$ cat config.mk
export PLATFORM = ihp-sg13g2
export DESIGN_NAME = instr_fetch_unit_flat
export DESIGN_NICKNAME = d
export VERILOG_FILES = /design/src/rtl/instr_fetch_unit_if.sv /design/src/rtl/instr_fetch_unit.sv /design/src/flat_wrapper.sv
export SDC_FILE = /design/constraint.sdc
export NUM_CORES = 1
export LEC_CHECK = 0
export BUFFER_PORTS_ARGS = -buffer_cell sg13g2_buf_1
export CAP_MARGIN = 40
export CORE_MARGIN = 17
export CORE_UTILIZATION = 28
export DETAILED_ROUTE_END_ITERATION = 12
export GPL_TIMING_DRIVEN = 0
export PLACE_DENSITY_LB_ADDON = 0.2
export SLEW_MARGIN = 20
export SYNTH_ARGS = -nofsm -noshare
export SYNTH_HDL_FRONTEND = slang
export SYNTH_SLANG_ARGS = --single-unit
$ cat constraint.sdc
create_clock -name clk -period 3.9 [get_ports clk]
set_clock_uncertainty 0.1 [all_clocks]
set_input_delay 0.39 -clock clk [delete_from_list [all_inputs] [get_ports clk]]
set_output_delay 0.39 -clock clk [all_outputs]
set_load 0.01 [all_outputs]
$ cat src/rtl/instr_fetch_unit_if.sv
// Fetch unit bus bundle: instruction-memory request/response,
// branch redirect and the valid/ready instruction hand-off to the core.
interface instr_fetch_unit_if;
  logic        imem_req;
  logic [31:0] imem_addr;
  logic        imem_gnt;
  logic        imem_rvalid;
  logic [31:0] imem_rdata;
  logic        branch_valid;
  logic [31:0] branch_target;
  logic        instr_valid;
  logic [31:0] instr;
  logic [31:0] instr_pc;
  logic        instr_ready;

  modport master (
    output imem_req,
    output imem_addr,
    input  imem_gnt,
    input  imem_rvalid,
    input  imem_rdata,
    input  branch_valid,
    input  branch_target,
    output instr_valid,
    output instr,
    output instr_pc,
    input  instr_ready
  );

  modport slave (
    input  imem_req,
    input  imem_addr,
    output imem_gnt,
    output imem_rvalid,
    output imem_rdata,
    output branch_valid,
    output branch_target,
    input  instr_valid,
    input  instr,
    input  instr_pc,
    output instr_ready
  );
endinterface

$ cat src/rtl/instr_fetch_unit.sv
// Fetch stage: owns the fetch PC, issues credit-limited word requests,
// buffers responses with their PCs and squashes stale words on a branch.
module instr_fetch_unit #(
  parameter logic [31:0] RESET_PC   = 32'h0000_0000,
  parameter int          FIFO_DEPTH = 2
) (
  input  logic               clk,
  input  logic               rst,
  instr_fetch_unit_if.master bus
);
  localparam int AW = (FIFO_DEPTH > 1) ? $clog2(FIFO_DEPTH) : 1;
  localparam int CW = $clog2(FIFO_DEPTH + 1);
  localparam logic [CW:0] DEPTH_C = (CW + 1)'(FIFO_DEPTH);
  localparam logic [31:0] PC0 = {RESET_PC[31:2], 2'b00};

  logic [31:0]   r_fetch_pc;
  logic [CW-1:0] r_outst;
  logic [CW-1:0] r_drop;
  logic [CW-1:0] r_count;
  logic [AW-1:0] r_wp;
  logic [AW-1:0] r_rp;
  logic [AW-1:0] r_ifq_wp;
  logic [AW-1:0] r_ifq_rp;
  logic [31:0]   r_ifq_pc [FIFO_DEPTH];
  logic [31:0]   r_word   [FIFO_DEPTH];
  logic [31:0]   r_pc     [FIFO_DEPTH];
  logic          r_req;
  logic          r_valid;
  logic [31:0]   r_instr;
  logic [31:0]   r_instr_pc;

  logic          w_br;
  logic          w_issue;
  logic          w_resp;
  logic          w_keep;
  logic          w_pop;
  logic [31:0]   w_tgt;
  logic [31:0]   w_resp_pc;
  logic [CW-1:0] w_outst_n;
  logic [CW-1:0] w_drop_n;
  logic [CW-1:0] w_count_n;
  logic [AW-1:0] w_wp_n;
  logic [AW-1:0] w_rp_n;
  logic [31:0]   w_fetch_pc_n;
  logic [31:0]   w_head_word;
  logic [31:0]   w_head_pc;
  logic          w_req_n;
  logic          w_unused;

  assign w_unused  = ^bus.branch_target[1:0];
  assign w_br      = bus.branch_valid;
  assign w_issue   = r_req & bus.imem_gnt;
  assign w_resp    = bus.imem_rvalid;
  assign w_resp_pc = r_ifq_pc[r_ifq_rp];
  assign w_keep    = w_resp & (r_drop == '0) & ~w_br;
  assign w_pop     = r_valid & bus.instr_ready;
  assign w_tgt     = {bus.branch_target[31:2], 2'b00};
  assign w_outst_n = r_outst + CW'(w_issue) - CW'(w_resp);

  // Next-state for fetch PC, squash count, FIFO occupancy and next head.
  always_comb begin
    w_fetch_pc_n = r_fetch_pc;
    w_drop_n     = r_drop;
    w_count_n    = r_count + CW'(w_keep) - CW'(w_pop);
    w_wp_n       = r_wp + AW'(w_keep);
    w_rp_n       = r_rp + AW'(w_pop);
    if (w_issue) begin
      w_fetch_pc_n = r_fetch_pc + 32'd4;
    end
    if (w_resp && r_drop != '0) begin
      w_drop_n = r_drop - CW'(1);
    end
    if (w_br) begin
      w_fetch_pc_n = w_tgt;
      w_drop_n     = w_outst_n;
      w_count_n    = '0;
      w_wp_n       = '0;
      w_rp_n       = '0;
    end
    w_head_word = r_word[w_rp_n];
    w_head_pc   = r_pc[w_rp_n];
    if (w_keep && w_rp_n == r_wp) begin
      w_head_word = bus.imem_rdata;
      w_head_pc   = w_resp_pc;
    end
    w_req_n = ({1'b0, w_outst_n} + {1'b0, w_count_n}) < DEPTH_C;
  end

  // Control state and registered outputs.
  always_ff @(posedge clk or posedge rst) begin
    if (rst) begin
      r_fetch_pc <= PC0;
      r_outst    <= '0;
      r_drop     <= '0;
      r_count    <= '0;
      r_wp       <= '0;
      r_rp       <= '0;
      r_ifq_wp   <= '0;
      r_ifq_rp   <= '0;
      r_req      <= 1'b0;
      r_valid    <= 1'b0;
      r_instr    <= '0;
      r_instr_pc <= '0;
    end else begin
      r_fetch_pc <= w_fetch_pc_n;
      r_outst    <= w_outst_n;
      r_drop     <= w_drop_n;
      r_count    <= w_count_n;
      r_wp       <= w_wp_n;
      r_rp       <= w_rp_n;
      r_ifq_wp   <= r_ifq_wp + AW'(w_issue);
      r_ifq_rp   <= r_ifq_rp + AW'(w_resp);
      r_req      <= w_req_n;
      r_valid    <= (w_count_n != '0);
      if (w_count_n != '0) begin
        r_instr    <= w_head_word;
        r_instr_pc <= w_head_pc;
      end
    end
  end

  // In-flight PC queue and prefetch storage; pointers gate validity.
  always_ff @(posedge clk) begin
    if (w_issue) begin
      r_ifq_pc[r_ifq_wp] <= r_fetch_pc;
    end
    if (w_keep) begin
      r_word[r_wp] <= bus.imem_rdata;
      r_pc[r_wp]   <= w_resp_pc;
    end
  end

  assign bus.imem_req    = r_req;
  assign bus.imem_addr   = r_fetch_pc;
  assign bus.instr_valid = r_valid;
  assign bus.instr       = r_instr;
  assign bus.instr_pc    = r_instr_pc;
endmodule
$ cat src/flat_wrapper.sv
// flat-port wrapper written by rule: the top's interface ports become plain ports
module instr_fetch_unit_flat 
#(
  parameter logic [31:0] RESET_PC   = 32'h0000_0000,
  parameter int          FIFO_DEPTH = 2
)
  (clk, rst, bus_imem_req, bus_imem_addr, bus_imem_gnt, bus_imem_rvalid, bus_imem_rdata, bus_branch_valid, bus_branch_target, bus_instr_valid, bus_instr, bus_instr_pc, bus_instr_ready);
  instr_fetch_unit_if bus_i ();
  input  logic clk;
  input  logic rst;
  output wire logic [$bits(bus_i.imem_req)-1:0] bus_imem_req;
  output wire logic [$bits(bus_i.imem_addr)-1:0] bus_imem_addr;
  input wire logic [$bits(bus_i.imem_gnt)-1:0] bus_imem_gnt;
  input wire logic [$bits(bus_i.imem_rvalid)-1:0] bus_imem_rvalid;
  input wire logic [$bits(bus_i.imem_rdata)-1:0] bus_imem_rdata;
  input wire logic [$bits(bus_i.branch_valid)-1:0] bus_branch_valid;
  input wire logic [$bits(bus_i.branch_target)-1:0] bus_branch_target;
  output wire logic [$bits(bus_i.instr_valid)-1:0] bus_instr_valid;
  output wire logic [$bits(bus_i.instr)-1:0] bus_instr;
  output wire logic [$bits(bus_i.instr_pc)-1:0] bus_instr_pc;
  input wire logic [$bits(bus_i.instr_ready)-1:0] bus_instr_ready;
  assign bus_imem_req = bus_i.imem_req;
  assign bus_imem_addr = bus_i.imem_addr;
  assign bus_i.imem_gnt = bus_imem_gnt;
  assign bus_i.imem_rvalid = bus_imem_rvalid;
  assign bus_i.imem_rdata = bus_imem_rdata;
  assign bus_i.branch_valid = bus_branch_valid;
  assign bus_i.branch_target = bus_branch_target;
  assign bus_instr_valid = bus_i.instr_valid;
  assign bus_instr = bus_i.instr;
  assign bus_instr_pc = bus_i.instr_pc;
  assign bus_i.instr_ready = bus_instr_ready;
  instr_fetch_unit #(.RESET_PC(RESET_PC), .FIFO_DEPTH(FIFO_DEPTH)) u_core (.clk(clk), .rst(rst), .bus(bus_i));
endmodule
# --- Word-level counts from Yosys, hierarchy flattened ---
# Memories as Yosys holds them, arrays and structs flattened. A register that Yosys moved wholly into a read port is not among the register bits.
# Index checks and enable logic that the tools add are counted.
classes:
  n_addsub: 11
  mux: 11
  bitwise_logic: 5
  n_lt_le_gt_ge: 1
  n_reduce_logical: 6
ops:
  columns: ["op", "n"]
  rows:
  - ["two-way mux 32 bit", 2]
  - ["adder 32 x 3 -> 32 bit (second input constant)", 1]
  - ["nonzero test 2 bit", 4]
  - ["two-way mux 1 bit", 6]
  - ["two-way mux 2 bit", 3]
  - ["adder 1 bit", 4]
  - ["adder 2 x 1 -> 2 bit", 2]
  - ["bitwise AND 1 bit", 4]
  - ["subtractor 2 x 1 -> 2 bit", 2]
  - ["adder 2 x 2 -> 3 bit", 1]
  - ["< comparator 3 x 2 -> 1 bit (second input constant)", 1]
  - ["zero test 2 bit", 1]
  - ["subtractor 2 x 1 -> 2 bit (second input constant)", 1]
  - ["logical AND 1 bit", 1]
  - ["NOT 1 bit", 1]
totals:
  register_bits: 44
  ramBits: 192
  output_inout_bits: 98
  mem_count: 3
  wordCells: 47
mem_list:
  columns: ["name", "depth", "word_bits", "read_ports", "rd_clocked_by_memory_dff", "wr", "line_no", "text"]
  rows:
  - ["u_core.r_ifq_pc", 2, 32, 1, 0, 1, "instr_fetch_unit.sv:24", "logic [31:0] r_ifq_pc [FIFO_DEPTH];"]
  - ["u_core.r_pc", 2, 32, 1, 1, 1, "instr_fetch_unit.sv:26", "logic [31:0] r_pc [FIFO_DEPTH];"]
  - ["u_core.r_word", 2, 32, 1, 1, 1, "instr_fetch_unit.sv:25", "logic [31:0] r_word [FIFO_DEPTH];"]

# --- Longest topological paths before layout ---
# Gate-level depths: netlist (run 1).
logic_depth:
  ltp_word: 8
  ltp_mapped: 11
  depth_no_buf: 6

# --- Least setup slack after synthesis (run 1) ---
# Ideal clock, no wire load.
synth_path:
  kind: "input to register"
  from: "in bus_instr_ready"
  to: "reg u_core.r_instr_pc[10] (netlist: u_core.bus.instr_pc[10]) (read register of u_core.r_pc)"
  cell_stages: 10
  setup_time_ns: 0.125
  arrival_ns: 1.396
  slack_ns: 2.280
  n_path_buf: 4
  cell_sequence: "and2_1 -> buf_2 -> mux2_1 -> buf_8 -> inv_1 -> buf_4 -> buf_4 -> mux2_1 -> a22oi_1 -> a21oi_1"
synth_via:
  elab_chain_cells: 4
  word_cells_on_any_way: 6
  cone_classes: "add/sub: 2; mux: 2; bitwise: 1; reduce/logical: 1"
synth_lines:
  columns: ["element", "line_no", "text"]
  rows:
  - ["start: declaration", "flat_wrapper.sv:21", "input wire logic [$bits(bus_i.instr_ready)-1:0] bus_instr_ready;"]
  - ["bitwise AND 1 bit (*)", "instr_fetch_unit.sv:56", "assign w_pop = r_valid & bus.instr_ready;"]
  - ["subtractor 2 x 1 -> 2 bit", "instr_fetch_unit.sv:64", "w_count_n = r_count + CW'(w_keep) - CW'(w_pop);"]
  - ["two-way mux 2 bit", "instr_fetch_unit.sv:73", "if (w_br) begin"]
  - ["nonzero test 2 bit", "instr_fetch_unit.sv:115", "if (w_count_n != '0) begin"]
  - ["end: declaration", "instr_fetch_unit.sv:30", "logic [31:0] r_instr_pc;"]
# Mark *: on every way between the ends. The rest lies on a longest branch, timed or not.
# A chain may end at the register's enable or synchronous reset.

# --- Final worst setup path (run 1) ---
layout_path:
  from: "reg u_core.r_valid (netlist: u_core.bus.instr_valid)"
  to: "reg u_core.r_instr_pc[7] (netlist: u_core.bus.instr_pc[7]) (read register of u_core.r_pc)"
layout_via:
  elab_chain_cells: 4
  word_cells_on_any_way: 6
  cone_classes: "add/sub: 2; mux: 2; bitwise: 1; reduce/logical: 1"
layout_lines:
  columns: ["element", "line_no", "text"]
  rows:
  - ["start: declaration", "instr_fetch_unit.sv:28", "logic r_valid;"]
  - ["start signal: assignment", "instr_fetch_unit.sv:114", "r_valid <= (w_count_n != '0);"]
  - ["bitwise AND 1 bit (*)", "instr_fetch_unit.sv:56", null]
  - ["subtractor 2 x 1 -> 2 bit", "instr_fetch_unit.sv:64", null]
  - ["two-way mux 2 bit", "instr_fetch_unit.sv:73", null]
  - ["nonzero test 2 bit", "instr_fetch_unit.sv:115", null]
# Marked as above.

==> metrics, run 1 <==
Metal2 Wirelength=35800 um; drt first pass iters=5; remaining antenna violation count=0; clock sink total=288; Vias=13500; Req. time, crit path=3.95 ns; Reg2Reg Setup Slack=1.09 ns; Max-slew headroom=81.3%; Metal4 Wirelength=3260 um; WL/cell=36.0 um; cts bufs inserted=45; hpwl dp=60700 um; fin crit period=2.81 ns; vias in the first global route=14200; GPL Wtd Cong=0.509; crit path kind=flip-flop to flip-flop; All-Layer GR Usage=8.09%; DRT iter0 DRCs=897; Residual DRC=0; # port buffers=160; Worst Hold Depth=3; H-tree depth=3; Worst-path clk slew=0.03 ns; Period Utilization, post-route=72.0%; Yosys warning count=1; Nets=2195; max-fanout violation count=0; Top FF cell, synth=dfrbpq_1; Final Hold Viols=0; Reg2Reg Depth=15; Max IR drop VDD=28900 uV; Finish-stage setup viols=0; initial antenna violation count=0; Layout Utilization=34.6%; f_max=356 MHz; most frequent cell after synthesis=dfrbpq_1; Syn Inst Count=1577; Clk Latency, worst-skew pair=0.28 ns; final instance area=33700 um2; ANT cells=0; crit path DAT=2.85 ns; placed cells=2078; IO Count=168; DIE HEIGHT=350 um; clk root buf=buf_16; post-CTS sizing=0; Reg area=14100 um2; Tightest Pin Transition=0.468 ns; die span in x=350 um; leading area contributor after synthesis=dfrbpq_1; Tot Pwr=12.9 mW; Fillers=6315; CP max FO=8; Core Box Area=97600 um2; Critical Path Source=u_core.bus.instr_valid; Startpoint Class=flip-flop; CTS Buffer Depth=3; largest cells by area after synthesis=dfrbpq_1 51%, mux2_1 12%, o21ai_1 6.3%, a21oi_1 4.0%, nand2_1 2.7%; Syn Std Cell Area=27900 um2; largest net degree at the start of global routing=9; total grt overflow=0; Std-Cell Rows=82; Area Growth Syn to Fin=21.0%; Static Leak=4170 nW; drt total wl=76600 um; share of layout cells above drive strength 1=6.06%; RSZ-0062 raised after global routing=no; Starting Density=28.6%; worst r2r src=u_core.bus.instr_valid; outcome=finished, final reports clean; Synth cell types=33; first-pass GRT wire length=111000 um; placed instance area=31500 um2; CTS tree=done; commonest cells in the netlist=288 x dfrbpq_1, 193 x o21ai_1, 180 x mux2_1; Critical Path End Type=flip-flop; Post-CTS Setup Inserts=0; CTS Hold Bufs=0; routed wl Metal3=37500 um; synthesized area per cell=17.7 um2; Seq/Total Area, Yosys=50.6%; # Max-Cap Violations=0; Via density=6.37; Synth top area share=50.6%; Setup crit end=u_core.bus.instr_pc[7]; die area=122000 um2; Finished Layout Cells=2127; area of the multi-input gates=12000 um2; Slew Limit Fails=0; n_taps=0; worst min path class=input port to flip-flop; R2R Path End=u_core.bus.instr_pc[7]; P per Cell Area=381 nW/um2; post-synthesis register bit count=288
## metal layers
| metal | share of wire (%) | up-vias | global-route usage, % |
|---|---|---|---|
| Metal5 | 0.094 | - | 0 |
| Metal4 | 4.3 | 6 | 0.382 |
| Metal3 | 49 | 406 | 14.5 |
| Metal2 | 47 | 6367 | 17.8 |
| Metal1 | - | 6760 | - |
## worst min-delay path by stage
| stage | start | to |
|---|---|---|
| finish | bus_branch_target[25] | u_core.bus.imem_addr[25] |
| global route | bus_branch_target[4] | u_core.bus.imem_addr[4] |
| CTS | bus_branch_target[25] | u_core.bus.imem_addr[25] |
| detailed placement | u_core.bus.instr[20] | u_core.bus.instr[20] |
| global placement | u_core.bus.instr[22] | u_core.bus.instr[22] |
| floorplan | u_core.r_pc[1][10] | u_core.r_pc[1][10] |
## registers in the layout (all words and copies together) (netlist names)
name                    cells
u_core.r_pc                60
u_core.r_rp                 1
u_core.r_outst              2
u_core.r_ifq_wp             1
u_core.bus.imem_addr       30
u_core.r_ifq_rp             1
u_core.bus.imem_req         1
u_core.r_ifq_pc            60
u_core.r_drop               2
u_core.bus.instr_valid      1
u_core.bus.instr           32
u_core.r_count              2
u_core.r_word              64
u_core.r_wp                 1
u_core.bus.instr_pc        30
## report_power, final
part	switching, mW	internal, mW
logic	2.17	1.68
registers	0.505	5.72
clock network	0.958	1.83
## cell usage in the layout, fill, tap and decap left out, types with 3 or more instances in the layout
| master | Yosys | final |
|---|---|---|
| nand2b_1 | 36 | 36 |
| xor2_1 | 23 | 23 |
| a21oi_1 | 123 | 123 |
| mux2_1 | 180 | 180 |
| nor2_1 | 68 | 68 |
| a221oi_1 | 34 | 34 |
| or2_1 | 3 | 3 |
| nand3_1 | 46 | 46 |
| buf_8 | 11 | 11 |
| tiehi | 1 | 184 |
| and3_1 | 33 | 33 |
| buf_2 | 48 | 48 |
| inv_1 | 39 | 39 |
| a22oi_1 | 63 | 63 |
| tielo | 1 | 4 |
| buf_1 | 89 | 404 |
| nand2_1 | 105 | 105 |
| buf_4 | 15 | 15 |
| nor3_1 | 65 | 65 |
| buf_16 | 0 | 49 |
| nand4_1 | 12 | 12 |
| dfrbpq_1 | 288 | 288 |
| and2_1 | 10 | 10 |
| o21ai_1 | 193 | 193 |
| a21o_1 | 30 | 30 |
| xnor2_1 | 14 | 14 |
| nor2b_1 | 35 | 35 |
## metrics by stage
step,setup slack [ns],hold slack (ns),TNS (ns)
final,1.09,0.176,0
after global routing,0.870,0.130,0
after CTS,1.08,0.113,0
after detailed placement,0.856,0.183,0
after global placement,-0.0249,0.180,-0.486
after floorplan,1.41,0.171,0
## final cells by class
cell class                 instances  area share (%)
tie                              188            4.04
inverter                          39           0.629
clock buffer                      49            6.59
buffer                           163            4.62
timing repair buffer             315            6.78
multi-input combinational       1085            35.5
sequential                       288            41.8
## critical path, cell delays in order (launching register included)
cell and delay (ns):
dfrbpq_1 0.24, and2_1 0.12, buf_2 0.13, mux2_1 0.20, buf_8 0.08, buf_1 0.19
inv_1 0.07, buf_4 0.10, buf_1 0.25, buf_8 0.15, buf_1 0.26, buf_2 0.17
buf_1 0.20, a21oi_1 0.11, a22oi_1 0.18, a21oi_1 0.11
## cells by family (layout without fill, tap and decap cells)
| family | after synthesis | after routing | share of synthesized area [%] |
|---|---|---|---|
| flip-flops | 288 | 288 | 50.6 |
| multiplexers | 182 | 182 | 11.9 |
| other | 2 | 188 | 0.0521 |
| XOR/XNOR | 37 | 37 | 1.93 |
| AO/OA/AOI/OAI | 443 | 443 | 15.9 |
| buffers and inverters | 202 | 566 | 6.35 |
| AND/OR/NAND/NOR | 423 | 423 | 13.3 |
Power figures use the tool's default switching activity.
==> inputs of run 2 (changes only) <==
Clock period 3.9 ns to 2.65 ns, I/O delays scaled along.
==> run 2 against run 1 <==
  * Global-route usage barely moved
  * Core utilization rose by 0.21 points
  * Total power rose by 47%
  * Sequential power rose by 47%
  * Critical path depth did not move
  * Register-to-register slack got worse by 0.85 ns
  * Combinational power rose by 48%
  * Clock power rose by 47%
  * First-iteration DRC count fell by 1.3%
  * Critical endpoint is now u_core.r_word[0][30]
==> metrics, run 2 (same netlist as run 1, synthesis figures left out) <==
cts bufs inserted=45 (unchanged); most common cell type on the critical path=buf_1 (unchanged); IO Count=168 (unchanged); Tightest Pin Transition=0.477 ns (was 0.468 ns); largest net degree at the start of global routing=9 (unchanged); # port buffers=160 (unchanged); vias in the first global route=14200 (about the same); Core Box Area=97600 um2 (unchanged); Max-slew headroom=81.0% (was 81.3%); Req. time, crit path=2.68 ns (was 3.95 ns); Worst-path clk slew=0.02 ns (was 0.03 ns); switching share of power=28.3% (about the same); remaining antenna violation count=0 (unchanged); CP max stage delay=0.26 ns (about the same); crit path kind=input port to flip-flop (was flip-flop to flip-flop); Starting Density=28.6% (unchanged); Nets=2207 (was 2195); WP depth=15 (unchanged); Final Hold Viols=0 (unchanged); Std-Cell Rows=82 (unchanged); Buf+Inv Stages, Crit Path=11 (was 10); Post-CTS Setup Inserts=0 (unchanged); share of layout cells above drive strength 1=6.36% (was 6.06%); pre-CTS WS=-0.269 ns (was 0.856 ns); RSZ-0062 raised after global routing=no (unchanged); Startpoint Class=input port (was flip-flop); worst setup margin=0.188 ns (was 1.09 ns); Net Switching=5.36 mW (was 3.64 mW); R2R Path End=u_core.bus.instr_pc[7] (unchanged); n_taps=0 (unchanged); CTS Buffer Depth=3 (unchanged); routing usage on Metal3=14.5% (unchanged); total negative slack=0 ns (unchanged); die area=122000 um2 (unchanged); Static Leak=4160 nW (was 4170 nW); Residual DRC=0 (unchanged); biggest regs=u_core.r_word: 64 flops, u_core.r_ifq_pc: 60 flops, u_core.r_pc: 60 flops (unchanged); CP delay by family, top=buffers and inverters (unchanged); worst r2r src=u_core.bus.instr_valid (unchanged); fin crit period=2.46 ns; final instance area=33900 um2 (was 33700 um2); grt Metal4 use=0.382% (unchanged); Sequential Power Share=48.3% (was 48.4%); Slew Limit Fails=0 (unchanged); first-pass GRT wire length=112000 um (was 111000 um); initial antenna violation count=0 (unchanged); Clk Latency, worst-skew pair=0.28 ns (about the same); worst min path class=input port to flip-flop (unchanged); P per Cell Area=558 nW/um2 (was 381 nW/um2); Worst Hold Depth=3 (unchanged); total grt overflow=0 (unchanged); hold_ws=0.0567 ns (was 0.176 ns); CTS tree=done (unchanged); Via density=6.34 (was 6.37); Finish-stage setup viols=0 (unchanged); clock sink total=288 (unchanged); # Max-Cap Violations=0 (unchanged); GR Util Metal2=17.9% (was 17.8%); Hold Path Sink=u_core.bus.imem_addr[27] (was u_core.bus.imem_addr[25]); ANT cells=0 (unchanged); hpwl dp=60700 um (unchanged); drt first pass iters=4 (was 5); Cell Chain, Critical Path=buf_1 -> buf_4 -> buf_1 -> or2_1 -> buf_4 -> buf_1 -> nor3_1 -> buf_2 -> buf_1 -> buf_2 -> buf_1 -> buf_2 -> buf_1 -> nand2_1 -> o21ai_1 (was and2_1 -> buf_2 -> mux2_1 -> buf_8 -> buf_1 -> inv_1 -> buf_4 -> buf_1 -> buf_8 -> buf_1 -> buf_2 -> buf_1 -> a21oi_1 -> a22oi_1 -> a21oi_1); Critical Path End Type=flip-flop (unchanged); WL/cell=35.9 um (was 36.0 um); Gate power share=30.0% (about the same); placed instance area=31500 um2 (unchanged); DRT iter0 DRCs=885 (was 897); clk root buf=buf_16 (unchanged); All-Layer GR Usage=8.10% (was 8.09%); commonest non-fill, non-tap cells in the layout=397 x buf_1, 288 x dfrbpq_1, 193 x o21ai_1 (was 404 x buf_1, 288 x dfrbpq_1, 193 x o21ai_1); commonest non-fill, non-tap cell in the layout=buf_1 (unchanged); drt total wl=76700 um (was 76600 um); die span in x=350 um (unchanged); DIE HEIGHT=350 um (unchanged); Period Utilization, post-route=92.9%; Biggest register=u_core.r_word (unchanged); Cell Int Power=13.6 mW (was 9.23 mW); Reg2Reg Setup Slack=0.24 ns (was 1.09 ns); f_max=406 MHz; crit path DAT=2.50 ns (was 2.85 ns); CP max FO=8 (unchanged); Area Growth Syn to Fin=21.8% (was 21.0%); CP max stage cell=buf_1 (unchanged); max-fanout violation count=0 (unchanged); Clk pwr share=21.6% (was 21.7%); Vias=13600 (was 13500); Reg2Reg Depth=15 (unchanged); Finished Layout Cells=2139 (was 2127); GPL Wtd Cong=0.509 (unchanged); H-tree depth=3 (unchanged); placed cells=2078 (unchanged); max reg flops=64 (unchanged); busiest grt layer=Metal2 (unchanged); min-delay src=bus_branch_target[27] (was bus_branch_target[25]); outcome=finished, final reports clean (unchanged); Max IR drop VDD=42500 uV (was 28900 uV)
## run 2: cell types whose count changed in the layout (fill, tap and decap cells not counted), sizes merged
cell         delta
dlygate4sd3    +12
## run 2: tightest hold or removal path, stage by stage
cell     delay (ns)
buf_1          0.05
nand2_1        0.04
o21ai_1        0.04
## run 2: worst max-delay path by stage
stage	startpoint	endpoint
floorplan	rst	u_core.bus.imem_addr[10]
global placement	rst	u_core.bus.imem_addr[22]
detailed placement	bus_instr_ready	u_core.bus.instr_pc[7]
CTS	u_core.bus.instr_valid	u_core.bus.instr[0]
global route	bus_branch_valid	u_core.r_pc[0][21]
finish	bus_branch_valid	u_core.r_word[0][30]
## run 2: area by class of cell
type | instances | area, um2
repair buffers | 327 | 2490
clock buffers | 49 | 2220
tie cells | 188 | 1360
flip-flops and latches | 288 | 14100
inverters | 39 | 212
multi-input cells | 1085 | 12000
plain buffers | 163 | 1560
fillers | 6301 | 63700
## run 2: layer usage
metal | vias to the layer above | wire length [um]
Metal1 | 6787 | -
Metal2 | 6372 | 36200
Metal3 | 397 | 37700
Metal4 | 0 | 2830
Metal5 | - | 0
## run 2: power by group through the flow
stage	sequential [mW]	clock [mW]	combinational (mW)
6_report	9.16	4.10	5.70
5_1_grt	9.32	4.31	6.31
4_1_cts	9.18	4.15	5.73
3_5_place_dp	9.22	0	5.69
3_3_place_gp	9.21	0	5.30
2_1_floorplan	9.05	0	3.62
## run 2: metrics by stage
stage / total power [mW] / utilization, %
floorplan: 12.7 / -
detailed placement: 14.9 / 32.3
global route: 19.9 / 34.8
global placement: 14.5 / 31.1
finish: 19.0 / 34.8
CTS: 19.1 / 34.8
## run 2: repair_timing
| item | 4_1_cts | 5_1_grt |
|---|---|---|
| setup endpoints to repair | 40 | 33 |
| hold buffers | 12 | 0 |
| endpoints found under the hold margin | 12 | 0 |
| pin swaps | 0 | 1 |
| gates resized for setup | 2 | 5 |
